<file path="src/rtl/exception_ctrl.sv">
// exception_ctrl: picks the oldest pipeline exception (MEM > EX > ID > IF), freezes and
// flushes the pipeline, waits for the store buffer to drain, then presents one single-cycle
// exception record to privileged_regs, followed by one flush-only HOLD cycle.
// Optional build macro EXC_COUNT_EN: enables out_exc_count (saturating count of RAISE cycles);
// without it the counter is removed and out_exc_count is tied to 0.
// Ports:
//   clk, reset (async, active-high)
//   in_{if,id,ex,mem}_exc / _pc      per-stage exception code (0 = none) and pc
//   in_id_instr, in_mem_addr         extra record fields for ID and MEM
//   in_sb_empty                      store buffer empty; holds DRAIN while low
//   out_stall, out_flush             pipeline freeze / kill IF..EX
//   out_exception_vector, out_fault_pc, out_fault_addr, out_additional_info
//                                    exception record, nonzero only in RAISE
//   out_exc_count                    exceptions raised since reset
module exception_ctrl #(
  parameter int DRAIN_CYCLES = 2,
  parameter int CNT_W        = 16
) (
  input  logic             clk,
  input  logic             reset,
  input  logic [2:0]       in_if_exc,
  input  logic [31:0]      in_if_pc,
  input  logic [2:0]       in_id_exc,
  input  logic [31:0]      in_id_pc,
  input  logic [31:0]      in_id_instr,
  input  logic [2:0]       in_ex_exc,
  input  logic [31:0]      in_ex_pc,
  input  logic [2:0]       in_mem_exc,
  input  logic [31:0]      in_mem_pc,
  input  logic [31:0]      in_mem_addr,
  input  logic             in_sb_empty,
  output logic             out_stall,
  output logic             out_flush,
  output logic [2:0]       out_exception_vector,
  output logic [31:0]      out_fault_pc,
  output logic [31:0]      out_fault_addr,
  output logic [31:0]      out_additional_info,
  output logic [CNT_W-1:0] out_exc_count
);

  localparam int DW = $clog2(DRAIN_CYCLES + 1);
  localparam logic [DW-1:0] DRAIN_MAX = DW'(DRAIN_CYCLES);

  typedef enum logic [1:0] {S_IDLE, S_DRAIN, S_RAISE, S_HOLD} state_t;

  state_t        r_state;
  logic [1:0]    r_tag;        // stage of the latched record: 3=MEM .. 0=IF
  logic [DW-1:0] r_drain_cnt;
  logic [2:0]    r_code;
  logic [31:0]   r_pc;
  logic [31:0]   r_addr;
  logic [31:0]   r_info;

  logic          w_any;
  logic [1:0]    w_sel;
  logic [2:0]    w_code;
  logic [31:0]   w_pc;
  logic [31:0]   w_addr;
  logic [31:0]   w_info;
  logic          w_latch;
  logic [DW-1:0] w_cnt_inc;

  // Oldest stage with a nonzero code and the record it would contribute.
  always_comb begin
    w_any  = 1'b1;
    w_sel  = 2'd0;
    w_code = 3'd0;
    w_pc   = 32'd0;
    w_addr = 32'd0;
    w_info = 32'd0;
    if (in_mem_exc != 3'd0) begin
      w_sel  = 2'd3;
      w_code = in_mem_exc;
      w_pc   = in_mem_pc;
      w_addr = in_mem_addr;
    end else if (in_ex_exc != 3'd0) begin
      w_sel  = 2'd2;
      w_code = in_ex_exc;
      w_pc   = in_ex_pc;
      w_addr = in_ex_pc;
    end else if (in_id_exc != 3'd0) begin
      w_sel  = 2'd1;
      w_code = in_id_exc;
      w_pc   = in_id_pc;
      w_addr = in_id_pc;
      w_info = in_id_instr;
    end else if (in_if_exc != 3'd0) begin
      w_sel  = 2'd0;
      w_code = in_if_exc;
      w_pc   = in_if_pc;
      w_addr = in_if_pc;
    end else begin
      w_any  = 1'b0;
    end
  end

  // A new record is taken in IDLE, or in DRAIN only from a strictly older stage.
  assign w_latch = w_any && ((r_state == S_IDLE) ||
                             ((r_state == S_DRAIN) && (w_sel > r_tag)));

  assign w_cnt_inc = (r_drain_cnt == DRAIN_MAX) ? r_drain_cnt : r_drain_cnt + 1'b1;

  always_ff @(posedge clk or posedge reset) begin
    if (reset) begin
      r_tag  <= 2'd0;
      r_code <= 3'd0;
      r_pc   <= 32'd0;
      r_addr <= 32'd0;
      r_info <= 32'd0;
    end else if (w_latch) begin
      r_tag  <= w_sel;
      r_code <= w_code;
      r_pc   <= w_pc;
      r_addr <= w_addr;
      r_info <= w_info;
    end
  end

  // Outputs are registered from the state being entered, so they track r_state.
  always_ff @(posedge clk or posedge reset) begin
    if (reset) begin
      r_state              <= S_IDLE;
      r_drain_cnt          <= '0;
      out_stall            <= 1'b0;
      out_flush            <= 1'b0;
      out_exception_vector <= 3'd0;
      out_fault_pc         <= 32'd0;
      out_fault_addr       <= 32'd0;
      out_additional_info  <= 32'd0;
    end else begin
      case (r_state)
        S_IDLE: begin
          if (w_any) begin
            r_state     <= S_DRAIN;
            r_drain_cnt <= '0;
            out_stall   <= 1'b1;
            out_flush   <= 1'b1;
          end
        end
        S_DRAIN: begin
          if (w_latch) begin
            // Older exception restarts the drain window.
            r_drain_cnt <= '0;
          end else if ((w_cnt_inc == DRAIN_MAX) && in_sb_empty) begin
            r_state              <= S_RAISE;
            r_drain_cnt          <= w_cnt_inc;
            out_exception_vector <= r_code;
            out_fault_pc         <= r_pc;
            out_fault_addr       <= r_addr;
            out_additional_info  <= r_info;
          end else begin
            r_drain_cnt <= w_cnt_inc;
          end
        end
        S_RAISE: begin
          r_state              <= S_HOLD;
          out_stall            <= 1'b0;
          out_exception_vector <= 3'd0;
          out_fault_pc         <= 32'd0;
          out_fault_addr       <= 32'd0;
          out_additional_info  <= 32'd0;
        end
        S_HOLD: begin
          r_state   <= S_IDLE;
          out_flush <= 1'b0;
        end
        default: begin
          r_state   <= S_IDLE;
          out_stall <= 1'b0;
          out_flush <= 1'b0;
        end
      endcase
    end
  end

`ifdef EXC_COUNT_EN
  logic [CNT_W-1:0] r_exc_count;

  always_ff @(posedge clk or posedge reset) begin
    if (reset) begin
      r_exc_count <= '0;
    end else if ((r_state == S_RAISE) && (r_exc_count != {CNT_W{1'b1}})) begin
      r_exc_count <= r_exc_count + 1'b1;
    end
  end

  assign out_exc_count = r_exc_count;
`else
  assign out_exc_count = '0;
`endif

endmodule

</file>
<file path="config.mk">
export PLATFORM = asap7
export DESIGN_NAME = exception_ctrl
export DESIGN_NICKNAME = d
export VERILOG_FILES = /design/src/rtl/exception_ctrl.sv
export SDC_FILE = /design/constraint.sdc
export NUM_CORES = 1
export LEC_CHECK = 0
export BUFFER_PORTS_ARGS = -buffer_cell BUFx4_ASAP7_75t_R
export CAP_MARGIN = 20
export CORE_MARGIN = 3
export CORE_UTILIZATION = 54
export CORNER = TC
export CTS_CLUSTER_DIAMETER = 40
export CTS_CLUSTER_SIZE = 25
export DETAILED_ROUTE_END_ITERATION = 8
export PLACE_DENSITY = 0.83
export SETUP_SLACK_MARGIN = 30.0
export SLEW_MARGIN = 20
export SYNTH_ARGS = -nofsm -noshare
export SYNTH_HDL_FRONTEND = slang
export SYNTH_SLANG_ARGS = --single-unit
</file>
<file path="constraint.sdc">
# times in ps, capacitances in fF
create_clock -name clk -period 936 [get_ports clk]
set_input_delay 187.2 -clock clk [delete_from_list [all_inputs] [get_ports clk]]
set_output_delay 187.2 -clock clk [all_outputs]
set_load 0.5 [all_outputs]
</file>
# --- Yosys cells after proc, flatten, opt, wreduce, memory -nomap -nowiden ---
# Cells that the tools add are included.
totals:
  reg_bits: 206
  output_inout_bits: 117
  elab_cells: 83
classes:
  addsub: 1
  n_lt_le_gt_ge: 1
  eq_ne: 8
  n_mux: 42
  n_reduce_logical: 18
ops:
  columns: ["operator", "n"]
  rows:
  - ["$mux 32", 14]
  - ["$pmux 32 s2", 3]
  - ["$mux 3", 6]
  - ["$mux 2", 8]
  - ["$reduce_bool 3->1", 4]
  - ["$eq 2x2->1 const B", 4]
  - ["$pmux 2 s4", 1]
  - ["$reduce_bool 2->1", 4]
  - ["$mux 1", 6]
  - ["$pmux 3 s2", 1]
  - ["$reduce_and 2->1", 3]
  - ["$reduce_and 3->1", 2]
  - ["$ne 2x2->1 const B", 2]
  - ["$pmux 1 s2", 2]
  - ["$pmux 2 s2", 1]
  - ["$logic_and 1x1->1", 3]
  - ["$add 2x1->2 const B", 1]
  - ["$eq 2x1->1 const B", 1]
  - ["$gt 2x2->1", 1]
  - ["$logic_not 2->1", 1]
  - ["$ne 2x1->1 const B", 1]
  - ["$logic_or 1x1->1", 1]

# --- Depth between registers and ports, before layout ---
# Gate-level depths: netlist (run 1).
logic_depth:
  word_depth: 10
  ltp_mapped: 9
  ltp_nobuf: 5

# --- Least setup slack after synthesis (run 1) ---
# No wires, ideal clock.
synth_timing:
  kind: "input to register"
  start: "input in_mem_exc[0]"
  end: "register out_additional_info[0]"
  t_arrival_ps: 384.6
  setup_slack_ps: 523.6
  cell_stages: 8
  n_path_buf: 3
  cell_sequence: "NOR3x1 AND4x2 AO21x1 NAND2x1 BUFx3 BUFx12f BUFx12f OAI22x1"
synth_via:
  elab_chain_cells: 8
synth_lines:
  columns: ["element", "line_no", "rtl"]
  rows:
  - ["start, declared", "28", "input logic [2:0] in_mem_exc,"]
  - ["$reduce_bool 3->1 (*)", "71", "if (in_mem_exc != 3'd0) begin"]
  - ["$mux 2", "71", null]
  - ["$gt 2x2->1", "99", "((r_state == S_DRAIN) && (w_sel > r_tag)));"]
  - ["$logic_and 1x1->1", "99", null]
  - ["$logic_or 1x1->1", "98", "assign w_latch = w_any && ((r_state == S_IDLE) ||"]
  - ["$logic_and 1x1->1 (*)", "98", null]
  - ["$ne 2x2->1 (no line) (*)", null, null]
  - ["$reduce_and 3->1 (no line) (*)", null, null]
  - ["end signal, assigned", "150", "out_additional_info <= r_info;"]
  - ["end, declared", "37", "output logic [31:0] out_additional_info,"]
# Every way passes the cells marked *; elsewhere a longest branch is shown, timed or not.
# A chain may end at the register's enable or synchronous reset.

# --- Worst setup path after layout (run 1) ---
layout_timing:
  start: "input in_id_exc[0]"
  end: "register r_pc[10]"
layout_via:
  elab_chain_cells: 8
layout_lines:
  columns: ["element", "line_no", "rtl"]
  rows:
  - ["start, declared", "23", "input logic [2:0] in_id_exc,"]
  - ["$reduce_bool 3->1 (*)", "81", "end else if (in_id_exc != 3'd0) begin"]
  - ["$mux 1", "81", null]
  - ["$mux 2", "76", "end else if (in_ex_exc != 3'd0) begin"]
  - ["$mux 2", "71", null]
  - ["$gt 2x2->1", "99", null]
  - ["$logic_and 1x1->1", "99", null]
  - ["$logic_or 1x1->1", "98", null]
  - ["$logic_and 1x1->1", "98", null]
  - ["end signal, assigned", "113", "r_pc <= w_pc;"]
  - ["end, declared", "50", "logic [31:0] r_pc;"]
# Marked as above.

==> results.sh, run 1 <==
export IMPL_io_buffers=307
export IMPL_synth_cell_types=31
export IMPL_power_leakage_nw=131
export IMPL_detail_route_iter0_violations=324
export IMPL_die_area_sq_um=504
export IMPL_min_path_type="reg -> reg"
export IMPL_fmax_mhz=1690
export IMPL_crit_end="r_pc[10]$_DFFE_PP0P_"
export IMPL_wl_m3_mm=1.80
export IMPL_pre_cts_slack_ps=288
export IMPL_synth_comb_area_leader="compound AO/OA/AOI/OAI gates"
export IMPL_yosysSeqAreaShare=0.534
export IMPL_cts_resized=0
export IMPL_max_slew_margin=0.169
export IMPL_syn2layout_area_growth_pct=28.9
export IMPL_clockRootBuffer="BUFx4"
export IMPL_status="finished, final reports clean"
export IMPL_grt_pass1_wl_mm=5.96
export IMPL_dr_pass1_iters=4
export IMPL_synth_top_area_frac=0.534
export IMPL_grt_pass1_vias=10100
export IMPL_syn_area_sq_um=146
export IMPL_synth_area_per_cell_sq_um=0.165
export IMPL_place_congestion=0.546
export IMPL_post_route_period_util=0.633
export IMPL_synthSimpleGateAreaFrac=0.0811
export IMPL_yosysWarnings=1
export IMPL_routedWlPerCell_um=2.77
export IMPL_p_sw_mw=0.411
export IMPL_pwr_share_clk=0.110
export IMPL_end_kind="flop"
export IMPL_drc=0
export IMPL_routed_wl_mm=4.09
export IMPL_setup_violations=0
export IMPL_core_area_sq_um=266
export IMPL_h_tree_depth=1
export IMPL_ff2ff_path_depth=5
export IMPL_synth_fa_ha_area_frac=0
export IMPL_cts_tree="built"
export IMPL_m4_usage=0.0511
export IMPL_synth_compound_area_frac=0.291
export IMPL_critPathMaxFanout=73
export IMPL_die_w_um=22.5
export IMPL_finalPower_mw=1.12
export IMPL_vias_per_cell=7.48
export IMPL_insertion_delay_ps=90
export IMPL_min_period_ps=593
export IMPL_yosys_area_top_type="DFFASRHQNx1"
export IMPL_synth_xor_area_frac=0.00110
export IMPL_m4_length_um=612
export IMPL_crit_path_start_kind="input pin"
export IMPL_fin_nets=1561
export IMPL_hpwl_mm=3.11
export IMPL_ios=324
export IMPL_path_class="in -> reg"
export IMPL_crit_start="in_id_exc[0]"
export IMPL_power_density_mw_per_mm2=5960
export IMPL_netlist_instances=889
export IMPL_clk_pin_slew_ps=26
export IMPL_cap_violations=0
export IMPL_synth_top_cells_by_area="DFFASRHQNx1 (53%), OAI22x1 (10%), AO222x2 (7.7%), OA21x2 (4.8%), INVx1 (4.2%)"
export IMPL_cts_sinks=206
export IMPL_sw_frac_of_total=0.366
export IMPL_timing_setup_tns_ps=0
export IMPL_grt_usage=0.0929
export IMPL_cts_buffer_depth=3
export IMPL_fin_ws_ps=343
export IMPL_hold_viol=0
export IMPL_skew_ps=8.47
export IMPL_ant_nets=0
export IMPL_ctsHoldBuffers=0
export IMPL_cp_data_arrival_time_ps=662
export IMPL_busiest_layer="M2"
export IMPL_peakVddDrop_uv=3860
export IMPL_required_ps=1005
export IMPL_rsz0062_at_grt="no"
export IMPL_timing_rr_start="r_state[0]$_DFFE_PP0P_"
export IMPL_use_m2=0.176
export IMPL_p_int_mw=0.712
export IMPL_regToRegSetupSlack_ps=454
export IMPL_grt_start_max_net_pins=207
export IMPL_gr_total_overflow=0
export IMPL_initial_core_util=0.550
export IMPL_chipHeight_um=22.5
export IMPL_numCtsBuffers=12
export IMPL_final_layout_size_suffix_gt1_frac=0.373
export IMPL_final_max_slew_violation_count=0
export IMPL_worst_pin_slew_ps=266
export IMPL_drt_m2_wl_mm=1.19
export IMPL_synth_seq_cells=206
export IMPL_grtUsagem3=0.171
export IMPL_fillCellCount=1344
export IMPL_postCtsSetupBuffers=0
export IMPL_reg2reg_to="r_pc[10]$_DFFE_PP0P_"
export IMPL_vias=11000
export IMPL_p_seq_frac=0.432
export IMPL_diodes=0
export IMPL_power_share_combinational=0.458
export IMPL_num_rows=60
## routing by layer
layer / up-vias / share of wire
M1: 3849 / -
M2: 6043 / 0.29
M3: 884 / 0.44
M4: 244 / 0.15
M5: 0 / 0.12
M6: 0 / 0
M7: - / 0
## final cells by class
| type | instances | area (sq um) | area share |
|---|---|---|---|
| clock inverter | 1 | 0.408 | 0.00216 |
| timing repair buffer | 320 | 34.0 | 0.180 |
| multi-input combinational | 450 | 54.6 | 0.289 |
| tap | 120 | 3.50 | 0.0186 |
| sequential | 206 | 78.1 | 0.414 |
| clock buffer | 13 | 2.06 | 0.0109 |
| tie | 222 | 9.71 | 0.0515 |
| inverter | 142 | 6.25 | 0.0332 |
## per-stage QoR
step	instance area, sq um	instances	hold slack (ps)	util
floorplan	156	1109	55.0	-
finish	189	1474	51.2	0.709
global placement	185	1456	56.2	0.695
CTS	187	1470	52.0	0.704
global route	189	1474	50.6	0.709
detailed placement	185	1456	56.5	0.695
## power groups by stage
stage	logic [mW]	clock network [mW]	registers [mW]
final	0.515	0.124	0.485
after global routing	0.543	0.131	0.491
after CTS	0.518	0.125	0.485
after detailed placement	0.516	0	0.491
after global placement	0.510	0	0.491
after floorplan	0.368	0	0.481
## state kept, by name, summed over array words and instances, names as in the netlist, 3 cells and up
signal and cells:
r_pc 32, out_fault_addr 32, r_addr 32, out_additional_info 32, r_info 32, out_exception_vector 3
out_fault_pc 32, r_code 3
## cell usage after synthesis
library cell	count
OR5x1	1
AOI22x1	1
TIELOx1	1
AO22x1	33
BUFx3	30
TIEHIx1	1
OAI22x1	100
AO21x2	25
AND4x2	1
AOI21x1	3
BUFx12f	2
OA21x2	69
NAND2x1	68
DFFASRHQNx1	206
AND2x2	7
NOR3x1	4
BUFx4f	1
OA211x2	1
BUFx2	56
OR3x1	8
XOR2x2	1
AOI211x1	1
AND4x1	2
AND3x1	35
NOR2x1	3
AO21x1	19
AO222x2	64
AO211x2	1
OR4x1	2
INVx1	142
AO221x1	1
## worst max-delay path, cell delays in order
cell,delay (ps)
BUFx4,26
OR3x1,104
AOI22x1,50
AO211x2,124
BUFx10,67
OA21x2,48
## cell families (layout without fill, tap and decap cells)
family                    after synthesis  count (layout)
buffers and inverters                 231             476
DFF                                   206             206
AOI/OAI and AO/OA                     318             318
xor gates and xnor gates                1               1
other                                   2             222
and+or+nand+nor                       131             131
## worst min path at each step
stage	start	to	slack [ps]	cells after the start
floorplan	r_info[0]$_DFFE_PP0P_	out_additional_info[0]$_DFFE_PP0P_	55	1
global placement	r_info[4]$_DFFE_PP0P_	out_additional_info[4]$_DFFE_PP0P_	56	1
detailed placement	r_info[15]$_DFFE_PP0P_	out_additional_info[15]$_DFFE_PP0P_	56	1
CTS	r_addr[28]$_DFFE_PP0P_	out_fault_addr[28]$_DFFE_PP0P_	52	1
global route	r_addr[25]$_DFFE_PP0P_	out_fault_addr[25]$_DFFE_PP0P_	51	1
finish	r_addr[28]$_DFFE_PP0P_	out_fault_addr[28]$_DFFE_PP0P_	51	1
## cell usage in the layout, fill, tap and decap left out, drive strengths merged, types with 2 or more instances in the layout
cell type  count
OAI22        100
AND2           7
BUF          333
AO222         64
OR3            8
TIELO         16
NOR2           3
AO21          44
DFFASRHQN    206
TIEHI        206
AND4           3
AND3          35
AOI21          3
INV          142
OA21          69
AO22          33
OR4            2
NAND2         68
NOR3           4
Note: power is estimated with default switching activity, not from simulation.
==> inputs of run 2 (changes only) <==
clock period = 615 ps   (was 936 ps; I/O delays follow)
==> results.sh, run 2 (synthesis results as in run 1) <==
export IMPL_final_layout_size_suffix_gt1_frac=0.375
export IMPL_cpPeakStageDelay_ps=57
export IMPL_hp_start="r_addr[28]$_DFFE_PP0P_"
export IMPL_cts_sinks=206
export IMPL_post_route_period_util=0.634
export IMPL_cts_resized=0
export IMPL_vias_per_cell=7.45
export IMPL_core_area_sq_um=266
export IMPL_regToRegSetupSlack_ps=227
export IMPL_drc=0
export IMPL_fin_cells=1479
export IMPL_worstPathCellList="BUFx4, OR3x1, BUFx3, AOI22x1, AO21x1, AO21x2, BUFx10, OAI22x1"
export IMPL_diodes=0
export IMPL_rsz0062_at_grt="no"
export IMPL_place_congestion=0.545
export IMPL_die_w_um=22.5
export IMPL_path_class="in -> reg"
export IMPL_critPathTopFamily="compound AO/OA/AOI/OAI gates"
export IMPL_reg2reg_to="out_fault_addr[12]$_DFFE_PP0P_"
export IMPL_max_slew_margin=0.244
export IMPL_path_buf_inv=3
export IMPL_cp_num_cells=8
export IMPL_worst_pin_slew_ps=242
export IMPL_dr_pass1_iters=4
export IMPL_skew_ps=6.86
export IMPL_num_rows=60
export IMPL_min_period_ps=390
export IMPL_power_leakage_nw=130
export IMPL_fmax_mhz=2560
export IMPL_placed_cells=1463
export IMPL_power_density_mw_per_mm2=9090
export IMPL_grt_pass1_vias=9947
export IMPL_die_area_sq_um=504
export IMPL_ios=324
export IMPL_numCtsBuffers=12
export IMPL_initial_core_util=0.550
export IMPL_routedWlPerCell_um=2.78
export IMPL_grt_usage=0.0939
export IMPL_crit_path_start_kind="input pin"
export IMPL_multi_input_area_sq_um=54.6
export IMPL_layout_commonest_cell="BUFx4"
export IMPL_timing_setup_tns_ps=0
export IMPL_grt_start_max_net_pins=98
export IMPL_status="finished, final reports clean"
export IMPL_end_kind="flop"
export IMPL_chipHeight_um=22.5
export IMPL_gr_total_overflow=0
export IMPL_required_ps=682
export IMPL_cap_violations=0
export IMPL_syn2layout_area_growth_pct=28.6
export IMPL_detail_route_iter0_violations=362
export IMPL_cts_buffer_depth=3
export IMPL_io_buffers=307
export IMPL_peakVddDrop_uv=4800
export IMPL_setup_violations=0
export IMPL_h_tree_depth=1
export IMPL_insertion_delay_ps=89
export IMPL_min_path_cells=1
export IMPL_final_max_slew_violation_count=0
export IMPL_hold_viol=0
export IMPL_clk_pin_slew_ps=28
export IMPL_final_cell_mix="BUFx4 (310), DFFASRHQNx1 (206), TIEHIx1 (206)"
export IMPL_crit_slowest_cell="AO21x2"
export IMPL_register_area_sq_um=78.1
export IMPL_min_path_type="reg -> reg"
export IMPL_fillCellCount=1407
export IMPL_timing_rr_start="r_state[0]$_DFFE_PP0P_"
export IMPL_fin_nets=1566
export IMPL_hpwl_mm=3.15
export IMPL_cp_data_arrival_time_ps=457
export IMPL_postCtsSetupBuffers=0
export IMPL_ff2ff_path_depth=6
export IMPL_ctsHoldBuffers=0
export IMPL_grt_pass1_wl_mm=6.03
export IMPL_critPathMaxFanout=54
export IMPL_routed_wl_mm=4.11
export IMPL_clockRootBuffer="BUFx4"
export IMPL_whs_endpoint="out_fault_addr[28]$_DFFE_PP0P_"
export IMPL_vias=11000
export IMPL_cts_tree="built"
export IMPL_ant_nets=0
run 2: cell count changes in the layout (fill, tap and decap cells not counted), sizes merged:
| cell | delta |
|---|---|
| BUF | +5 |
run 2: routing by layer:
metal	GRT usage	wire length, um	vias up
M1	-	-	3859
M2	0.185	1240	6082
M3	0.166	1770	837
M4	0.0547	616	242
M5	0.0638	483	2
M6	0	3	0
M7	0	0	-
run 2: area by class of cell:
cell class                      count  share of cell area
Sequential cell                   206               0.415
Multi-Input combinational cell    450               0.290
Timing Repair Buffer              325               0.178
Tie cell                          222              0.0516
Inverter                          142              0.0333
Tap cell                          120              0.0186
Clock buffer                       13              0.0109
Clock inverter                      1             0.00217
run 2: worst max-delay path by stage:
stage / start / end / slack (ps)
after floorplan: reset / out_additional_info[0]$_DFFE_PP0P_ / 218
after CTS: in_mem_exc[0] / out_fault_addr[12]$_DFFE_PP0P_ / 251
after global routing: r_state[0]$_DFFE_PP0P_ / out_fault_addr[10]$_DFFE_PP0P_ / 219
after global placement: in_mem_exc[0] / out_fault_addr[13]$_DFFE_PP0P_ / 167
final: in_mem_exc[0] / out_fault_addr[10]$_DFFE_PP0P_ / 225
after detailed placement: in_mem_exc[0] / out_fault_addr[12]$_DFFE_PP0P_ / 157
run 2: through the flow:
stage	total power, mW	hold slack [ps]	utilization	instance area, sq um	setup slack, ps
global placement	1.52	56.1	0.697	185	167
global route	1.77	52.5	0.707	188	219
detailed placement	1.53	56.7	0.697	185	157
finish	1.71	51.3	0.707	188	225
CTS	1.72	52.2	0.706	188	251
floorplan	1.29	55.0	-	156	218
run 2: power by group:
part / leakage, nW / internal, mW / switching (mW)
logic: 91.9 / 0.415 / 0.367
clock network: 3.11 / 0.0680 / 0.122
registers: 34.7 / 0.598 / 0.140
==> inputs of run 3 (changes only) <==
ABC_AREA = 1   (was unset)
CORE_UTILIZATION = 55   (was 54)
PLACE_DENSITY = 0.82   (was 0.83)
clock period = 360 ps   (was 615 ps; I/O delays follow)
==> results.sh, run 3 <==
export IMPL_status="finished, final reports clean"
export IMPL_cts_sinks=206
export IMPL_hold_viol=0
export IMPL_ctsHoldBuffers=0
export IMPL_fillCellCount=1564
export IMPL_insertion_delay_ps=90
export IMPL_timing_setup_tns_ps=0
export IMPL_numCtsBuffers=12
export IMPL_p_seq_frac=0.356
export IMPL_required_ps=430
export IMPL_sw_frac_of_total=0.456
export IMPL_p_int_mw=1.51
export IMPL_core_area_sq_um=302
export IMPL_syn2layout_area_growth_pct=26.9
export IMPL_power_density_mw_per_mm2=12900
export IMPL_final_layout_size_suffix_gt1_frac=0.251
export IMPL_min_period_ps=304
export IMPL_peakVddDrop_uv=5010
export IMPL_clockRootBuffer="BUFx4"
export IMPL_postCtsSetupBuffers=0
export IMPL_drc=0
export IMPL_ys_flop_type="DFFASRHQNx1"
export IMPL_routed_wl_mm=4.78
export IMPL_critPathMaxFanout=38
export IMPL_dr_pass1_iters=4
export IMPL_ios=324
export IMPL_max_slew_margin=0.151
export IMPL_synth_seq_cells=206
export IMPL_power_leakage_nw=168
export IMPL_clk_pin_slew_ps=28
export IMPL_fin_cells=1820
export IMPL_yosys_cell_count_top_type="INVx1"
export IMPL_netlist_instances=1199
export IMPL_fin_nets=1899
export IMPL_die_w_um=23.6
export IMPL_detail_route_iter0_violations=230
export IMPL_yosysSeqAreaShare=0.460
export IMPL_p_sw_mw=1.26
export IMPL_grt_pass1_vias=11900
export IMPL_pwr_share_clk=0.117
export IMPL_end_kind="flop"
export IMPL_wl_m3_mm=2.13
export IMPL_fmax_mhz=3280
export IMPL_synth_top_cells_by_area="DFFASRHQNx1 (46%), OAI21x1 (14%), NAND3x1 (9.4%), AO21x1 (7.2%), INVx1 (5.5%)"
export IMPL_h_tree_depth=1
export IMPL_m4_length_um=839
export IMPL_yosysWarnings=1
export IMPL_cts_buffer_depth=3
export IMPL_diodes=0
export IMPL_chipHeight_um=23.6
export IMPL_min_path_type="in -> reg"
export IMPL_grt_pass1_wl_mm=7.09
export IMPL_rsz0062_at_grt="no"
export IMPL_vias=12800
export IMPL_syn_area_sq_um=170
export IMPL_drt_m2_wl_mm=1.36
export IMPL_synth_top_area_frac=0.460
export IMPL_layout_commonest_cell="BUFx4"
export IMPL_die_area_sq_um=555
export IMPL_yosys_area_top_type="DFFASRHQNx1"
export IMPL_power_share_combinational=0.527
export IMPL_place_congestion=0.562
export IMPL_io_buffers=307
export IMPL_path_class="reg -> reg"
export IMPL_cap_violations=0
export IMPL_post_route_period_util=0.846
export IMPL_initial_core_util=0.561
export IMPL_gr_total_overflow=0
export IMPL_final_max_slew_violation_count=0
export IMPL_routedWlPerCell_um=2.62
export IMPL_cts_tree="built"
export IMPL_vias_per_cell=7.01
export IMPL_cts_resized=0
export IMPL_ant_nets=0
export IMPL_crit_path_start_kind="flop"
export IMPL_ys_top_cells_by_count="INVx1 (214), DFFASRHQNx1 (206), OAI21x1 (200)"
export IMPL_grt_start_max_net_pins=78
export IMPL_final_cell_mix="BUFx4 (310), INVx1 (212), DFFASRHQNx1 (206), TIEHIx1 (206), OAI21x1 (200)"
export IMPL_async_flop_share=1.00
export IMPL_synth_cell_types=29
export IMPL_grt_usage=0.101
export IMPL_num_rows=64
export IMPL_skew_ps=9.21
export IMPL_synth_area_per_cell_sq_um=0.141
export IMPL_hpwl_mm=3.84
export IMPL_cp_data_arrival_time_ps=374
export IMPL_setup_violations=0
export IMPL_worst_pin_slew_ps=272
export IMPL_placed_cells=1805
==> run 3: cell count changes after synthesis, sizes merged, moves of 36 or more <==
| cell | previous run | this run |
|---|---|---|
| OAI21 | 0 | 200 |
| NAND3 | 0 | 99 |
| OAI22 | 100 | 2 |
| AO21 | 44 | 140 |
| INV | 142 | 215 |
| AO222 | 64 | 0 |
| AND3 | 35 | 96 |
| OA21 | 69 | 33 |
==> run 3: worst max-delay path: stages, from the launching register on <==
cell	delay (ps)
DFFASRHQNx1	71
INVx1	38
NOR2x1	43
BUFx6f	43
AO21x1	44
OAI22x1	19
==> run 3: cells by family after synthesis <==
| kind of cell | synth area share |
|---|---|
| compound gates | 0.239 |
| buf+inv | 0.107 |
| simple gates | 0.191 |
| flops | 0.460 |
| xor+xnor | 0.00189 |
| other cells | 0.000516 |
==> run 3: path summary, 6_finish.rpt <==
path / from / end / slack, ps / depth (start not counted)
min: in_if_exc[0] / r_code[0]$_DFFE_PP0P_ / 10 / 3
min in group asynchronous: reset / out_fault_pc[28]$_DFFE_PP0P_ / 16 / 3
min reg2reg: r_addr[19]$_DFFE_PP0P_ / r_addr[19]$_DFFE_PP0P_ / 55 / 1
max reg2reg: r_state[1]$_DFFE_PP0P_ / r_drain_cnt[1]$_DFFE_PP0P_ / 56 / 5
max: r_state[1]$_DFFE_PP0P_ / r_drain_cnt[1]$_DFFE_PP0P_ / 56 / 5
max in group asynchronous: reset / out_additional_info[3]$_DFFE_PP0P_ / 192 / 4
==> run 3: cell type report <==
type / count / area, sq um / share of cell area
clock buffers: 13 / 2.06 / 0.00955
flip-flops and latches: 206 / 78.1 / 0.363
well taps: 128 / 3.73 / 0.0173
multi-input cells: 670 / 73.3 / 0.340
tie cells: 222 / 9.71 / 0.0451
repair buffers: 365 / 38.5 / 0.179
inverters: 215 / 9.51 / 0.0442
clock inverters: 1 / 0.408 / 0.00190
==> run 3: through the flow <==
stage / util / hold WS, ps / power, mW / setup slack (ps) / cell area, sq um
floorplan: - / 54.8 / 2.07 / 28.9 / 179
global route: 0.712 / 6.18 / 2.88 / 40.7 / 215
CTS: 0.712 / 5.89 / 2.79 / 61.0 / 215
global placement: 0.704 / 56.3 / 2.46 / 14.2 / 213
detailed placement: 0.704 / 56.6 / 2.48 / 10.7 / 213
finish: 0.712 / 10.4 / 2.77 / 55.6 / 215
==> run 3: power groups by stage <==
| stage | clock network, mW | registers (mW) | logic (mW) |
|---|---|---|---|
| after floorplan | 0 | 0.977 | 1.09 |
| after global placement | 0 | 1.00 | 1.45 |
| after detailed placement | 0 | 1.01 | 1.47 |
| after CTS | 0.326 | 0.987 | 1.47 |
| after global routing | 0.342 | 1.00 | 1.54 |
| final | 0.323 | 0.987 | 1.46 |
==> run 3: routing by layer <==
| metal | up-vias | share of wire | track usage |
|---|---|---|---|
| M4 | 235 | 0.18 | 0.0664 |
| M7 | - | 0 | 0 |
| M1 | 4627 | - | - |
| M2 | 6925 | 0.29 | 0.193 |
| M3 | 973 | 0.45 | 0.189 |
| M6 | 0 | 0 | 0 |
| M5 | 4 | 0.093 | 0.0516 |
